**src/rtl/pwm_fade_pkg.sv**
```systemverilog
// Shared definitions for the pwm_fade level generator and its neighbours.
package pwm_fade_pkg;

    // Default level width; the downstream pwm instance uses the same value.
    localparam int PW_BITS_DEF   = 8;
    localparam int RATE_BITS_DEF = 16;

    // Ramp controller state, 2-bit encoding.
    typedef enum logic [1:0] {
        IDLE      = 2'd0,
        RAMP_UP   = 2'd1,
        RAMP_DOWN = 2'd2
    } state_t;

endpackage

```
**src/rtl/pwm_fade_if.sv**
```systemverilog
// Request/level bundle between a controller and the pwm_fade ramp generator.
//
// Handshake: a request is taken on a rising clk edge where target_valid and
// target_ready are both high. target/step/rate are only sampled on that edge.
// target_ready is high exactly while the generator is idle; a target_valid
// seen while target_ready is low is dropped, not queued.
interface pwm_fade_if #(
    parameter int PW_BITS   = 8,
    parameter int RATE_BITS = 16
);
    import pwm_fade_pkg::*;

    logic [PW_BITS-1:0]   target;
    logic [PW_BITS-1:0]   step;
    logic [RATE_BITS-1:0] rate;
    logic                 target_valid;
    logic                 target_ready;
    logic                 abort;
    logic [PW_BITS-1:0]   pulse_width;
    logic                 busy;
    logic                 done;
    state_t               dbg_state;

    modport master (
        output target, step, rate, target_valid, abort,
        input  target_ready, pulse_width, busy, done, dbg_state
    );

    modport slave (
        input  target, step, rate, target_valid, abort,
        output target_ready, pulse_width, busy, done, dbg_state
    );

endinterface

```
**src/rtl/pwm_fade_tick_gen.sv**
```systemverilog
// Programmable prescaler: emits a one-cycle tick every rate+1 enabled cycles.
module pwm_fade_tick_gen #(
    parameter int RATE_BITS = 16
) (
    input  logic                 clk,
    input  logic                 rst,
    input  logic                 clear,
    input  logic                 enable,
    input  logic [RATE_BITS-1:0] rate,
    output logic                 tick
);

    logic [RATE_BITS-1:0] r_count;
    logic                 w_hit;

    assign w_hit = (r_count == rate);
    assign tick  = enable && w_hit;

    // Count enabled cycles, wrapping to 0 on the tick; clear wins over counting.
    always_ff @(posedge clk or negedge rst) begin
        if (!rst) begin
            r_count <= '0;
        end else if (clear) begin
            r_count <= '0;
        end else if (enable) begin
            if (w_hit) begin
                r_count <= '0;
            end else begin
                r_count <= r_count + 1'b1;
            end
        end
    end

endmodule

```
**src/rtl/pwm_fade.sv**
```systemverilog
// Level ramp generator feeding pwm.pulse_width: walks the output level toward
// an accepted target in clamped steps, one step per prescaler tick.
module pwm_fade
    import pwm_fade_pkg::*;
#(
    parameter int PW_BITS   = PW_BITS_DEF,
    parameter int RATE_BITS = RATE_BITS_DEF
) (
    input  logic       clk,
    input  logic       rst,
    pwm_fade_if.slave  bus
);

    state_t               r_state;
    logic [PW_BITS-1:0]   r_pulse_width;
    logic [PW_BITS-1:0]   r_target_q;
    logic [PW_BITS-1:0]   r_step_q;
    logic [RATE_BITS-1:0] r_rate_q;
    logic                 r_done;

    logic                 w_ready;
    logic                 w_ramp;
    logic                 w_accept;
    logic                 w_abort;
    logic                 w_tick;
    logic [PW_BITS-1:0]   w_s;
    logic [PW_BITS:0]     w_diff;
    logic                 w_land;

    assign w_ready  = (r_state == IDLE);
    assign w_ramp   = !w_ready;
    assign w_accept = bus.target_valid && w_ready;
    assign w_abort  = bus.abort && w_ramp;

    // A zero step would never arrive, so it behaves as a step of one.
    assign w_s = (r_step_q == '0) ? {{(PW_BITS-1){1'b0}}, 1'b1} : r_step_q;

    // One extra bit keeps the distance exact; the ramp direction fixes its sign.
    assign w_diff = (r_state == RAMP_UP) ? ({1'b0, r_target_q} - {1'b0, r_pulse_width})
                                         : ({1'b0, r_pulse_width} - {1'b0, r_target_q});
    assign w_land = (w_diff <= {1'b0, w_s});

    // Abort suppresses a coincident tick so the level cannot move on that edge.
    pwm_fade_tick_gen #(
        .RATE_BITS (RATE_BITS)
    ) u_tick_gen (
        .clk    (clk),
        .rst    (rst),
        .clear  (w_accept || w_abort),
        .enable (w_ramp && !bus.abort),
        .rate   (r_rate_q),
        .tick   (w_tick)
    );

    // Ramp FSM: accept in IDLE, step on ticks, land or abort back to IDLE.
    always_ff @(posedge clk or negedge rst) begin
        if (!rst) begin
            r_state       <= IDLE;
            r_pulse_width <= '0;
            r_target_q    <= '0;
            r_step_q      <= '0;
            r_rate_q      <= '0;
            r_done        <= 1'b0;
        end else begin
            r_done <= 1'b0;
            case (r_state)
                IDLE: begin
                    if (bus.target_valid) begin
                        r_target_q <= bus.target;
                        r_step_q   <= bus.step;
                        r_rate_q   <= bus.rate;
                        if (bus.target > r_pulse_width) begin
                            r_state <= RAMP_UP;
                        end else if (bus.target < r_pulse_width) begin
                            r_state <= RAMP_DOWN;
                        end else begin
                            r_done <= 1'b1;
                        end
                    end
                end
                RAMP_UP, RAMP_DOWN: begin
                    if (bus.abort) begin
                        r_state <= IDLE;
                    end else if (w_tick) begin
                        if (w_land) begin
                            r_pulse_width <= r_target_q;
                            r_state       <= IDLE;
                            r_done        <= 1'b1;
                        end else if (r_state == RAMP_UP) begin
                            r_pulse_width <= r_pulse_width + w_s;
                        end else begin
                            r_pulse_width <= r_pulse_width - w_s;
                        end
                    end
                end
                default: begin
                    r_state <= IDLE;
                end
            endcase
        end
    end

    assign bus.target_ready = w_ready;
    assign bus.busy         = w_ramp;
    assign bus.done         = r_done;
    assign bus.pulse_width  = r_pulse_width;
    assign bus.dbg_state    = r_state;

endmodule

```
**src/flat_wrapper.sv**
```systemverilog
// flat-port wrapper written by rule: the top's interface ports become plain ports
module pwm_fade_flat import pwm_fade_pkg::*;
#(
    parameter int PW_BITS   = PW_BITS_DEF,
    parameter int RATE_BITS = RATE_BITS_DEF
)
  (clk, rst, bus_target, bus_step, bus_rate, bus_target_valid, bus_abort, bus_target_ready, bus_pulse_width, bus_busy, bus_done, bus_dbg_state);
  pwm_fade_if #(.PW_BITS(PW_BITS), .RATE_BITS(RATE_BITS)) bus_i ();
  input  logic clk;
  input  logic rst;
  input wire logic [$bits(bus_i.target)-1:0] bus_target;
  input wire logic [$bits(bus_i.step)-1:0] bus_step;
  input wire logic [$bits(bus_i.rate)-1:0] bus_rate;
  input wire logic [$bits(bus_i.target_valid)-1:0] bus_target_valid;
  input wire logic [$bits(bus_i.abort)-1:0] bus_abort;
  output wire logic [$bits(bus_i.target_ready)-1:0] bus_target_ready;
  output wire logic [$bits(bus_i.pulse_width)-1:0] bus_pulse_width;
  output wire logic [$bits(bus_i.busy)-1:0] bus_busy;
  output wire logic [$bits(bus_i.done)-1:0] bus_done;
  output wire logic [$bits(bus_i.dbg_state)-1:0] bus_dbg_state;
  assign bus_i.target = bus_target;
  assign bus_i.step = bus_step;
  assign bus_i.rate = bus_rate;
  assign bus_i.target_valid = bus_target_valid;
  assign bus_i.abort = bus_abort;
  assign bus_target_ready = bus_i.target_ready;
  assign bus_pulse_width = bus_i.pulse_width;
  assign bus_busy = bus_i.busy;
  assign bus_done = bus_i.done;
  assign bus_dbg_state = bus_i.dbg_state;
  pwm_fade #(.PW_BITS(PW_BITS), .RATE_BITS(RATE_BITS)) u_core (.clk(clk), .rst(rst), .bus(bus_i));
endmodule
```
**config.mk**
```make
export PLATFORM = asap7
export DESIGN_NAME = pwm_fade_flat
export DESIGN_NICKNAME = d
export VERILOG_FILES = /design/src/rtl/pwm_fade_pkg.sv /design/src/rtl/pwm_fade_if.sv /design/src/rtl/pwm_fade_tick_gen.sv /design/src/rtl/pwm_fade.sv /design/src/flat_wrapper.sv
export SDC_FILE = /design/constraint.sdc
export NUM_CORES = 1
export LEC_CHECK = 0
export BUFFER_PORTS_ARGS = -buffer_cell BUFx2_ASAP7_75t_R
export CAP_MARGIN = 0
export CELL_PAD_IN_SITES_DETAIL_PLACEMENT = 1
export CELL_PAD_IN_SITES_GLOBAL_PLACEMENT = 2
export CORE_ASPECT_RATIO = 1.25
export CORE_MARGIN = 3
export CORE_UTILIZATION = 41
export CORNER = TC
export DETAILED_ROUTE_END_ITERATION = 8
export PLACE_DENSITY_LB_ADDON = 0.1
export RECOVER_POWER = 100
export SLEW_MARGIN = 0
export SYNTH_ARGS = -nofsm -noshare
export SYNTH_HDL_FRONTEND = slang
export SYNTH_HIERARCHICAL = 1
export SYNTH_MINIMUM_KEEP_SIZE = 0
export SYNTH_SLANG_ARGS = --single-unit
```
**constraint.sdc**
```tcl
# times in ps, capacitances in fF
create_clock -name clk -period 530 [get_ports clk]
set_input_delay 53 -clock clk [delete_from_list [all_inputs] [get_ports clk]]
set_output_delay 53 -clock clk [all_outputs]
set_load 2 [all_outputs]
```
# Word-level counts from Yosys, hierarchy flattened
# Cells that the tools add are included.
# word_totals
word_cells	58
in_bits	36
register_bits	59
# classes
add_sub_neg	5
reduce_logical	14
bitwise_logic	1
n_eq_ne	7
magnitude_cmp	3
n_mux	21
# op_table
cell	count
two-way mux 16 bit	3
two-way mux 8 bit	3
subtractor 8 x 8 -> 9 bit	2
adder 16 x 1 -> 16 bit, second input constant	1
equality test 16 bit	1
two-way mux 2 bit	6
less-or-equal comparator 9 x 8 -> 1 bit	1
two-way mux 9 bit	1
adder 8 bit	1
> comparator 8 bit	1
logical NOT 8 bit	1
less-than comparator 8 bit	1
subtractor 8 bit	1
two-way mux 1 bit	6
!= test 3 bit, second input constant	2
logical AND 1 bit	4
one-hot mux 2 bit (2 select lines)	1
AND reduction 4 bit	1
!= test 3 x 2 -> 1 bit, second input constant	1
AND reduction 3 bit	1
equality test 2 x 1 -> 1 bit, second input constant	1
equality test 2 bit, second input constant	1
logical NOT 1 bit	2
logical NOT 2 bit	1
7 further kinds	7

# Logic depth before layout (Yosys ltp)
# Gate-level depths: netlist of the first run.
# depth
ltp_word	7
depth_mapped	16
mapped_depth_nobuf	14

# By module
# Netlist of the first run, hierarchy kept.
# by_module_without_submodules
mod	cells_per_inst	seq_area_each_um2	instances	area_per_inst_um2
pwm_fade	424	16.300	1	56.118
pwm_fade_tick_gen	97	6.065	1	15.542

# Least setup slack after synthesis of the first run
# OpenSTA, ideal clock, no wires.
# synth_timing
path_type	flip-flop to flip-flop
from	register u_core.r_step_q[1]
to	register u_core.r_pulse_width[7], in the netlist u_core/bus.pulse_width[7]
setup_ps	8.5
stages_incl_launch_ff	15
path_slack_ps	40.6
synth_period_minus_slack_ps	489.4
t_arrival_ps	480.9
required_time_ps	521.5
cell_sequence	DFFASRHQNx1 -> AND4x1 -> AOI21x1 -> OR3x1 -> NAND2x1 -> FAx1 -> FAx1 -> INVx1 -> MAJx2 -> MAJx2 -> MAJx2 -> MAJx2 -> XNOR2x2 -> OR3x1 -> OA211x2
# synth_between
elab_chain_cells	5
word_cells_on_any_way	7
# synth_rtl
item	line_no	source
from (decl)	pwm_fade.sv:17	logic [PW_BITS-1:0] r_step_q;
from (signal assigned)	pwm_fade.sv:70	r_step_q <= bus.step;
logical NOT 8 bit	pwm_fade.sv:36	assign w_s = (r_step_q == '0) ? {{(PW_BITS-1){1'b0}}, 1'b1} : r_step_q;
two-way mux 8 bit (*)	pwm_fade.sv:36	
subtractor 8 bit or adder 8 bit (tied branches)	pwm_fade.sv:92, pwm_fade.sv:90	
two-way mux 8 bit	pwm_fade.sv:89	end else if (r_state == RAMP_UP) begin
two-way mux 8 bit (*)	pwm_fade.sv:85	if (w_land) begin
to (signal assigned)	pwm_fade.sv:86	r_pulse_width <= r_target_q;
to (signal assigned)	pwm_fade.sv:90	r_pulse_width <= r_pulse_width + w_s;
to (signal assigned)	pwm_fade.sv:92	r_pulse_width <= r_pulse_width - w_s;
to (decl)	pwm_fade.sv:15	logic [PW_BITS-1:0] r_pulse_width;
# Every way passes the cells marked *; elsewhere a longest branch is shown, timed or not.
# A chain may end at the register's enable or synchronous reset.

# Worst setup path after layout of the first run
# layout_timing
from	register u_core.r_pulse_width[1], in the netlist u_core/bus.pulse_width[1]
to	register u_core.r_pulse_width[0], in the netlist u_core/bus.pulse_width[0]
# layout_between
elab_chain_cells	4
word_cells_on_any_way	5
# layout_rtl
item	line_no	source
subtractor 8 x 8 -> 9 bit (on tied branches)	pwm_fade.sv:40, pwm_fade.sv:39	
two-way mux 9 bit (*)	pwm_fade.sv:39	assign w_diff = (r_state == RAMP_UP) ? ({1'b0, r_target_q} - {1'b0, r_pulse_width})
less-or-equal comparator 9 x 8 -> 1 bit (*)	pwm_fade.sv:41	assign w_land = (w_diff <= {1'b0, w_s});
two-way mux 8 bit (*)	pwm_fade.sv:85	
# Marked as above.

==> results of run 1 <==
-- per-layer routing --
| metal | routed length, um | global-route usage | share of wire | vias to the layer above |
|---|---|---|---|---|
| M1 | - | - | - | 1941 |
| M2 | 573 | 0.100 | 0.34 | 2861 |
| M3 | 970 | 0.131 | 0.57 | 149 |
| M4 | 80 | 0.0153 | 0.047 | 58 |
| M5 | 79 | 0.0200 | 0.046 | 2 |
| M6 | 0 | 0 | 0 | 0 |
| M7 | 0 | 0 | 0 | - |
-- how the worst min path moves through the flow --
stage,from,end,slack [ps],cells after the start
floorplan,rst,u_core/bus.dbg_state[0]$_DFFE_PN0P_,32,0
global placement,u_core/u_tick_gen/r_count[14]$_DFFE_PN0P_,u_core/u_tick_gen/r_count[14]$_DFFE_PN0P_,76,2
detailed placement,u_core/r_rate_q[7]$_DFFE_PN0P_,u_core/r_rate_q[7]$_DFFE_PN0P_,77,2
CTS,bus_step[5],u_core/r_step_q[5]$_DFFE_PN0P_,7,2
global route,bus_step[5],u_core/r_step_q[5]$_DFFE_PN0P_,4,2
finish,rst,u_core/r_step_q[7]$_DFFE_PN0P_,7,1
-- where the power goes --
part | total, uW | internal [uW] | switching (uW)
clock | 103 | 55.2 | 48.2
combinational | 723 | 363 | 360
sequential | 210 | 166 | 43.7
-- worst register-to-register path, delay by kind of cell (launching register included) --
kind,cells,stage delay (ps)
AO/OA/AOI/OAI,4,163
buffers and inverters,1,34
flip-flops,1,84
AND/OR/NAND/NOR,6,217
-- placed cells by master (no fill, tap or decap), types with 7 or more instances in the layout --
| cell type | count |
|---|---|
| AND2x2 | 18 |
| AND3x1 | 24 |
| AO21x1 | 44 |
| BUFx2 | 54 |
| BUFx3 | 19 |
| BUFx4 | 9 |
| DFFASRHQNx1 | 59 |
| INVx1 | 48 |
| MAJx2 | 15 |
| NAND2x1 | 20 |
| NAND3x1 | 9 |
| NOR2x1 | 38 |
| OA211x2 | 21 |
| OA21x2 | 7 |
| OAI21x1 | 7 |
| OR2x2 | 8 |
| OR3x1 | 24 |
| OR4x1 | 16 |
| TIEHIx1 | 59 |
| XNOR2x2 | 47 |
| XOR2x2 | 15 |
-- cell type report --
cell class	instances	area [um^2]	area share
timing repair buffer	71	5.45	0.0675
clock inverter	1	0.0729	0.000902
tie	59	2.58	0.0319
multi-input combinational	372	43.0	0.532
tap	106	3.09	0.0382
clock buffer	14	1.62	0.0200
sequential	59	22.4	0.277
inverter	54	2.61	0.0323
-- cells by family (layout without fill, tap and decap cells) --
group,count (synthesis),after routing,synth area share
other,2,59,0.00122
DFF,59,59,0.312
adders and majority gates,18,18,0.0360
buffers and inverters,88,140,0.0863
AOI/OAI and AO/OA,117,117,0.191
xor gates and xnor gates,63,63,0.141
and+or+nand+nor,174,174,0.232
-- metrics by stage --
step	hold WS (ps)	worst slack (ps)
after floorplan	31.8	40.6
after global placement	76.4	25.5
after detailed placement	77.5	21.2
after CTS	6.63	22.4
after global routing	4.15	2.37
final	6.90	17.0
-- flip-flops by register name (all words and copies together), names as in the netlist --
| signal | flops |
|---|---|
| u_core/r_rate_q | 16 |
| u_core/bus.done | 1 |
| u_core/r_step_q | 8 |
| u_core/bus.pulse_width | 8 |
| u_core/r_target_q | 8 |
| u_core/bus.dbg_state | 2 |
| u_core/u_tick_gen/r_count | 16 |
==> results_dict.tcl, run 1 <==
set metrics [dict create \
    drtPass1Iterations 3 \
    final_antenna_net_count 0 \
    finalNonFillerCells 736 \
    post-route-util 0.480 \
    cp_data_required_time_ps 576 \
    pwr_density_cell_nw_per_um2 12800 \
    tightest_slew_ps 295 \
    crit_slowest_cell "DFFASRHQNx1" \
    yosys_register_bits 59 \
    path_delay_family "simple AND/OR/NAND/NOR gates" \
    rows 53 \
    grt_max_degree 65 \
    cts_sinks 59 \
    synth_common_cells "DFFASRHQNx1, XNOR2x2, AO21x1" \
    htreeDepth 3 \
    clk_latency_ps 62 \
    outcome "finished clean" \
    rrSetupSlack_ps 17 \
    crit_chain "INVx2 > NAND2x1 > AND2x2 > OA211x2 > OR3x1 > AO32x1 > OA221x2 > OR4x1 > AO21x2 > NAND3x1 > AND4x1" \
    root_buffer "BUFx4" \
    cp_max_fo 22 \
    cp_slowest_stage_delay_ps 84 \
    worstReg2RegStart "u_core/bus.pulse_width[1]$_DFFE_PN0P_" \
    drc_errors 0 \
    gp_congestion 0.538 \
    ir_worst_vdd_mv 2.41 \
    stdcell_area_um2 80.8 \
    num_vias 5011 \
    rsz0062_at_grt "false" \
    synth_ff_type "DFFASRHQNx1" \
    cp-start-kind "flop" \
    cts_resized 0 \
    die_area_um2 370 \
    initial_utilization 0.425 \
    synth.area.top_cells "DFFASRHQNx1, XNOR2x2, AO21x1" \
    crit_arrival_ps 559 \
    crit_buf_inv 1 \
    antenna_cells 0 \
    ys_seq_area_frac 0.312 \
    synth_top_area_frac 0.312 \
    timing.slew.headroom 0.0766 \
    area_growth_pct 12.8 \
    cts_setup_buffers 0 \
    yosys_warnings 34 \
    r2r_end "u_core/bus.pulse_width[0]$_DFFE_PN0P_" \
    synth_top_cell_by_area "DFFASRHQNx1" \
    cts_tree "built" \
    postCtsHoldBufs 0 \
    setup_tns_ps 0 \
    die_height_um 20.8 \
    finalPower_uw 1040 \
    min_period_over_period 0.968 \
    fin_nets 665 \
    wirelength_um 1700 \
    fillers 1173 \
    grt_pass1_wl_um 2620 \
    dp_hpwl_um 1380 \
    slew_violations 0 \
    skew_ps 4.11 \
    wl_per_cell_um 2.32 \
    worstSetupPathType "flop to flop" \
    hold_viol_final 0 \
    rr_worst_depth 11 \
    cap_violations 0 \
    path_clk_slew_ps 20 \
    viasPerCell 6.81 \
    synth_cells 521 \
    endpoint_kind "flop" \
    p_leak_uw 0.0549 \
    async_flop_share 1.00 \
    io-pin-count 49 \
    timing.fmax_mhz 1950 \
    coreArea_um2 168 \
    synth_cell_types 51 \
    grt-ovfl-total 0 \
    dp.cells 721 \
    hp-class "input port to async pin" \
    syn_area_um2 71.7 \
    synthMostInstantiatedCell "DFFASRHQNx1" \
    critPathLaunch "u_core/bus.pulse_width[1]$_DFFE_PN0P_" \
    die_w_um 17.8 \
    grt_pass1_vias 4897 \
    drt_iter0_markers 93 \
    placed_area_um2 79.3 \
    io_buffers 48 \
    clk_path_buf_depth 2 \
    drive_gt1_frac 0.378 \
    cp_num_cells 11 \
    avgSynthCellArea_um2 0.138 \
    layout_min_cycle_time_ps 513 \
    worstSetupEndpoint "u_core/bus.pulse_width[0]$_DFFE_PN0P_" \
    numCtsBuffers 9 \
    setup_viol 0 \
    grt_use_total 0.0555 \
]
Note: power is estimated with default switching activity, not from simulation.
==> inputs of run 2 (changes only) <==
Settings changed: BUFFER_PORTS_ARGS -buffer_cell BUFx2_ASAP7_75t_R to not set, CORE_UTILIZATION 41 to 43, DONT_BUFFER_PORTS set to 1, REMOVE_ABC_BUFFERS set to 1.
==> run 2 against run 1 <==
Effect of this change:
- the run now ends with max-slew violations unresolved
- global-route usage up 0.32 points
- final cell count down 0.82%
- maximum frequency up 1.1%
- first-iteration DRC count up 35%
- count of clock-buffer cells in the layout down 1
- die area down 3.2%
- combinational power up 2%
- clock skew about the same
- critical endpoint is now u_core/bus.pulse_width[5]$_DFFE_PN0P_
==> results_dict.tcl, run 2 (synthesis results as in run 1) <==
set metrics [dict create \
    outcome "finished, violations left" \
    violations "max-slew violations" \
    die_area_um2 359 \
    hold_ws_ps 5.63 \
    die_height_um 20.4 \
    dp_hpwl_um 1340 \
    skew_ps 4.11 \
    drt_iter0_markers 126 \
    worstReg2RegStart "u_core/bus.pulse_width[1]$_DFFE_PN0P_" \
    timing.slew.headroom -0.0772 \
    rrSetupSlack_ps 23 \
    clk_latency_ps 63 \
    grt_pass1_vias 5057 \
    root_buffer "BUFx4" \
    io_buffers 0 \
    grt_max_degree 65 \
    crit_chain "INVx1 > NAND2x1 > AND2x2 > OA211x2 > OR3x1 > AO32x1 > OA221x2 > OR4x1 > AO21x2 > BUFx2 > OR3x1 > OA211x2" \
    path_clk_slew_ps 22 \
    setup_viol 0 \
    grt-ovfl-total 0 \
    cp_max_fo 7 \
    gp_congestion 0.530 \
    critPathLaunch "u_core/bus.pulse_width[1]$_DFFE_PN0P_" \
    finalPower_uw 1060 \
    wirelength_um 1730 \
    htreeDepth 3 \
    layout_min_cycle_time_ps 507 \
    final_antenna_net_count 0 \
    p_leak_uw 0.0554 \
    coreArea_um2 161 \
    p_int_uw 602 \
    cp_data_required_time_ps 586 \
    rr_worst_depth 12 \
    power_switching_uw 460 \
    timing.fmax_mhz 1970 \
    cap_violations 0 \
    slew_violations 28 \
    crit_arrival_ps 564 \
    holdPathEnd "u_core/r_step_q[2]$_DFFE_PN0P_" \
    hp-class "input port to flop" \
    cts_tree "built" \
    initial_utilization 0.444 \
    pwr-share-comb 0.692 \
    endpoint_kind "flop" \
    cp-start-kind "flop" \
    num_vias 5076 \
    viasPerCell 6.95 \
    min_period_over_period 0.957 \
    largest_registers "u_core/r_rate_q: 16 flops, u_core/u_tick_gen/r_count: 16 flops" \
    grt_pass1_wl_um 2630 \
    rows 52 \
    drtPass1Iterations 4 \
    numCtsBuffers 9 \
    cp_slowest_stage_delay_ps 63 \
    io-pin-count 49 \
    cts_sinks 59 \
    p_seq_frac 0.201 \
    layout_common_cells "DFFASRHQNx1, TIEHIx1, INVx1" \
    p_clk_frac 0.107 \
    tightest_slew_ps 345 \
    wl_per_cell_um 2.36 \
    clk_path_buf_depth 2 \
    drive_gt1_frac 0.374 \
    antenna_cells 0 \
    area_growth_pct 12.8 \
    min_delay_path_depth 3 \
    grt_use_total 0.0587 \
    worstHoldStart "bus_step[2]" \
    rsz0062_at_grt "false" \
    drc_errors 0 \
    r2r_end "u_core/bus.pulse_width[5]$_DFFE_PN0P_" \
    hold_viol_final 0 \
    ir_worst_vdd_mv 2.57 \
    fin_nets 661 \
    pwr_density_cell_nw_per_um2 13100 \
    switching_share 0.433 \
    worstSetupPathType "flop to flop" \
    die_w_um 17.5 \
    crit_slowest_cell "DFFASRHQNx1" \
]
-- run 2: layout make-up --
| cell class | count | area (um^2) |
|---|---|---|
| inverter | 54 | 2.62 |
| fill | 1119 | 80.6 |
| sequential | 59 | 22.4 |
| tap | 104 | 3.03 |
| timing repair buffer | 67 | 5.35 |
| clock inverter | 2 | 0.190 |
| multi-input combinational | 372 | 43.0 |
| clock buffer | 13 | 1.68 |
| tie | 59 | 2.58 |
-- run 2: what timing repair did --
action	4_1_cts	5_1_grt
endpoints found under the hold margin	91	0
endpoints found under the setup margin	0	0
hold buffers	34	0
setup buffers	0	0
-- run 2: routing by layer --
layer,global-route usage,vias up,wire length [um]
M1,-,1933,-
M2,0.101,2909,568
M3,0.141,184,971
M4,0.0173,50,98
M5,0.0222,0,87
M6,0,0,0
M7,0,-,0
-- run 2: through the flow --
step | std cells | util | setup slack (ps) | cell area, um^2 | TNS (ps)
floorplan | 544 | - | -91.5 | 70.7 | -613
global placement | 681 | 0.475 | 40.7 | 76.7 | 0
detailed placement | 681 | 0.475 | 35.6 | 76.7 | 0
CTS | 730 | 0.502 | 32.4 | 81.1 | 0
global route | 730 | 0.501 | 12.2 | 80.8 | 0
finish | 730 | 0.501 | 22.6 | 80.8 | 0
-- run 2: critical path: cells and delay by family, from the launching register on --
kind,cells,cell delay (ps)
AOI/OAI and AO/OA,5,177
buffers and inverters,2,80
DFF,1,63
and+or+nand+nor,5,178
-- run 2: how the worst max path moves through the flow --
stage	to
floorplan	u_core/u_tick_gen/r_count[13]$_DFFE_PN0P_
global placement	u_core/bus.pulse_width[7]$_DFFE_PN0P_
detailed placement	u_core/bus.pulse_width[1]$_DFFE_PN0P_
CTS	u_core/bus.pulse_width[1]$_DFFE_PN0P_
global route	u_core/bus.pulse_width[5]$_DFFE_PN0P_
finish	u_core/bus.pulse_width[5]$_DFFE_PN0P_
-- run 2: power groups by stage --
stage	combinational (uW)	sequential [uW]	clock (uW)
2_1_floorplan	593	229	0
3_3_place_gp	723	217	0
3_5_place_dp	728	218	0
4_1_cts	739	215	115
5_1_grt	768	218	120
6_report	735	214	114
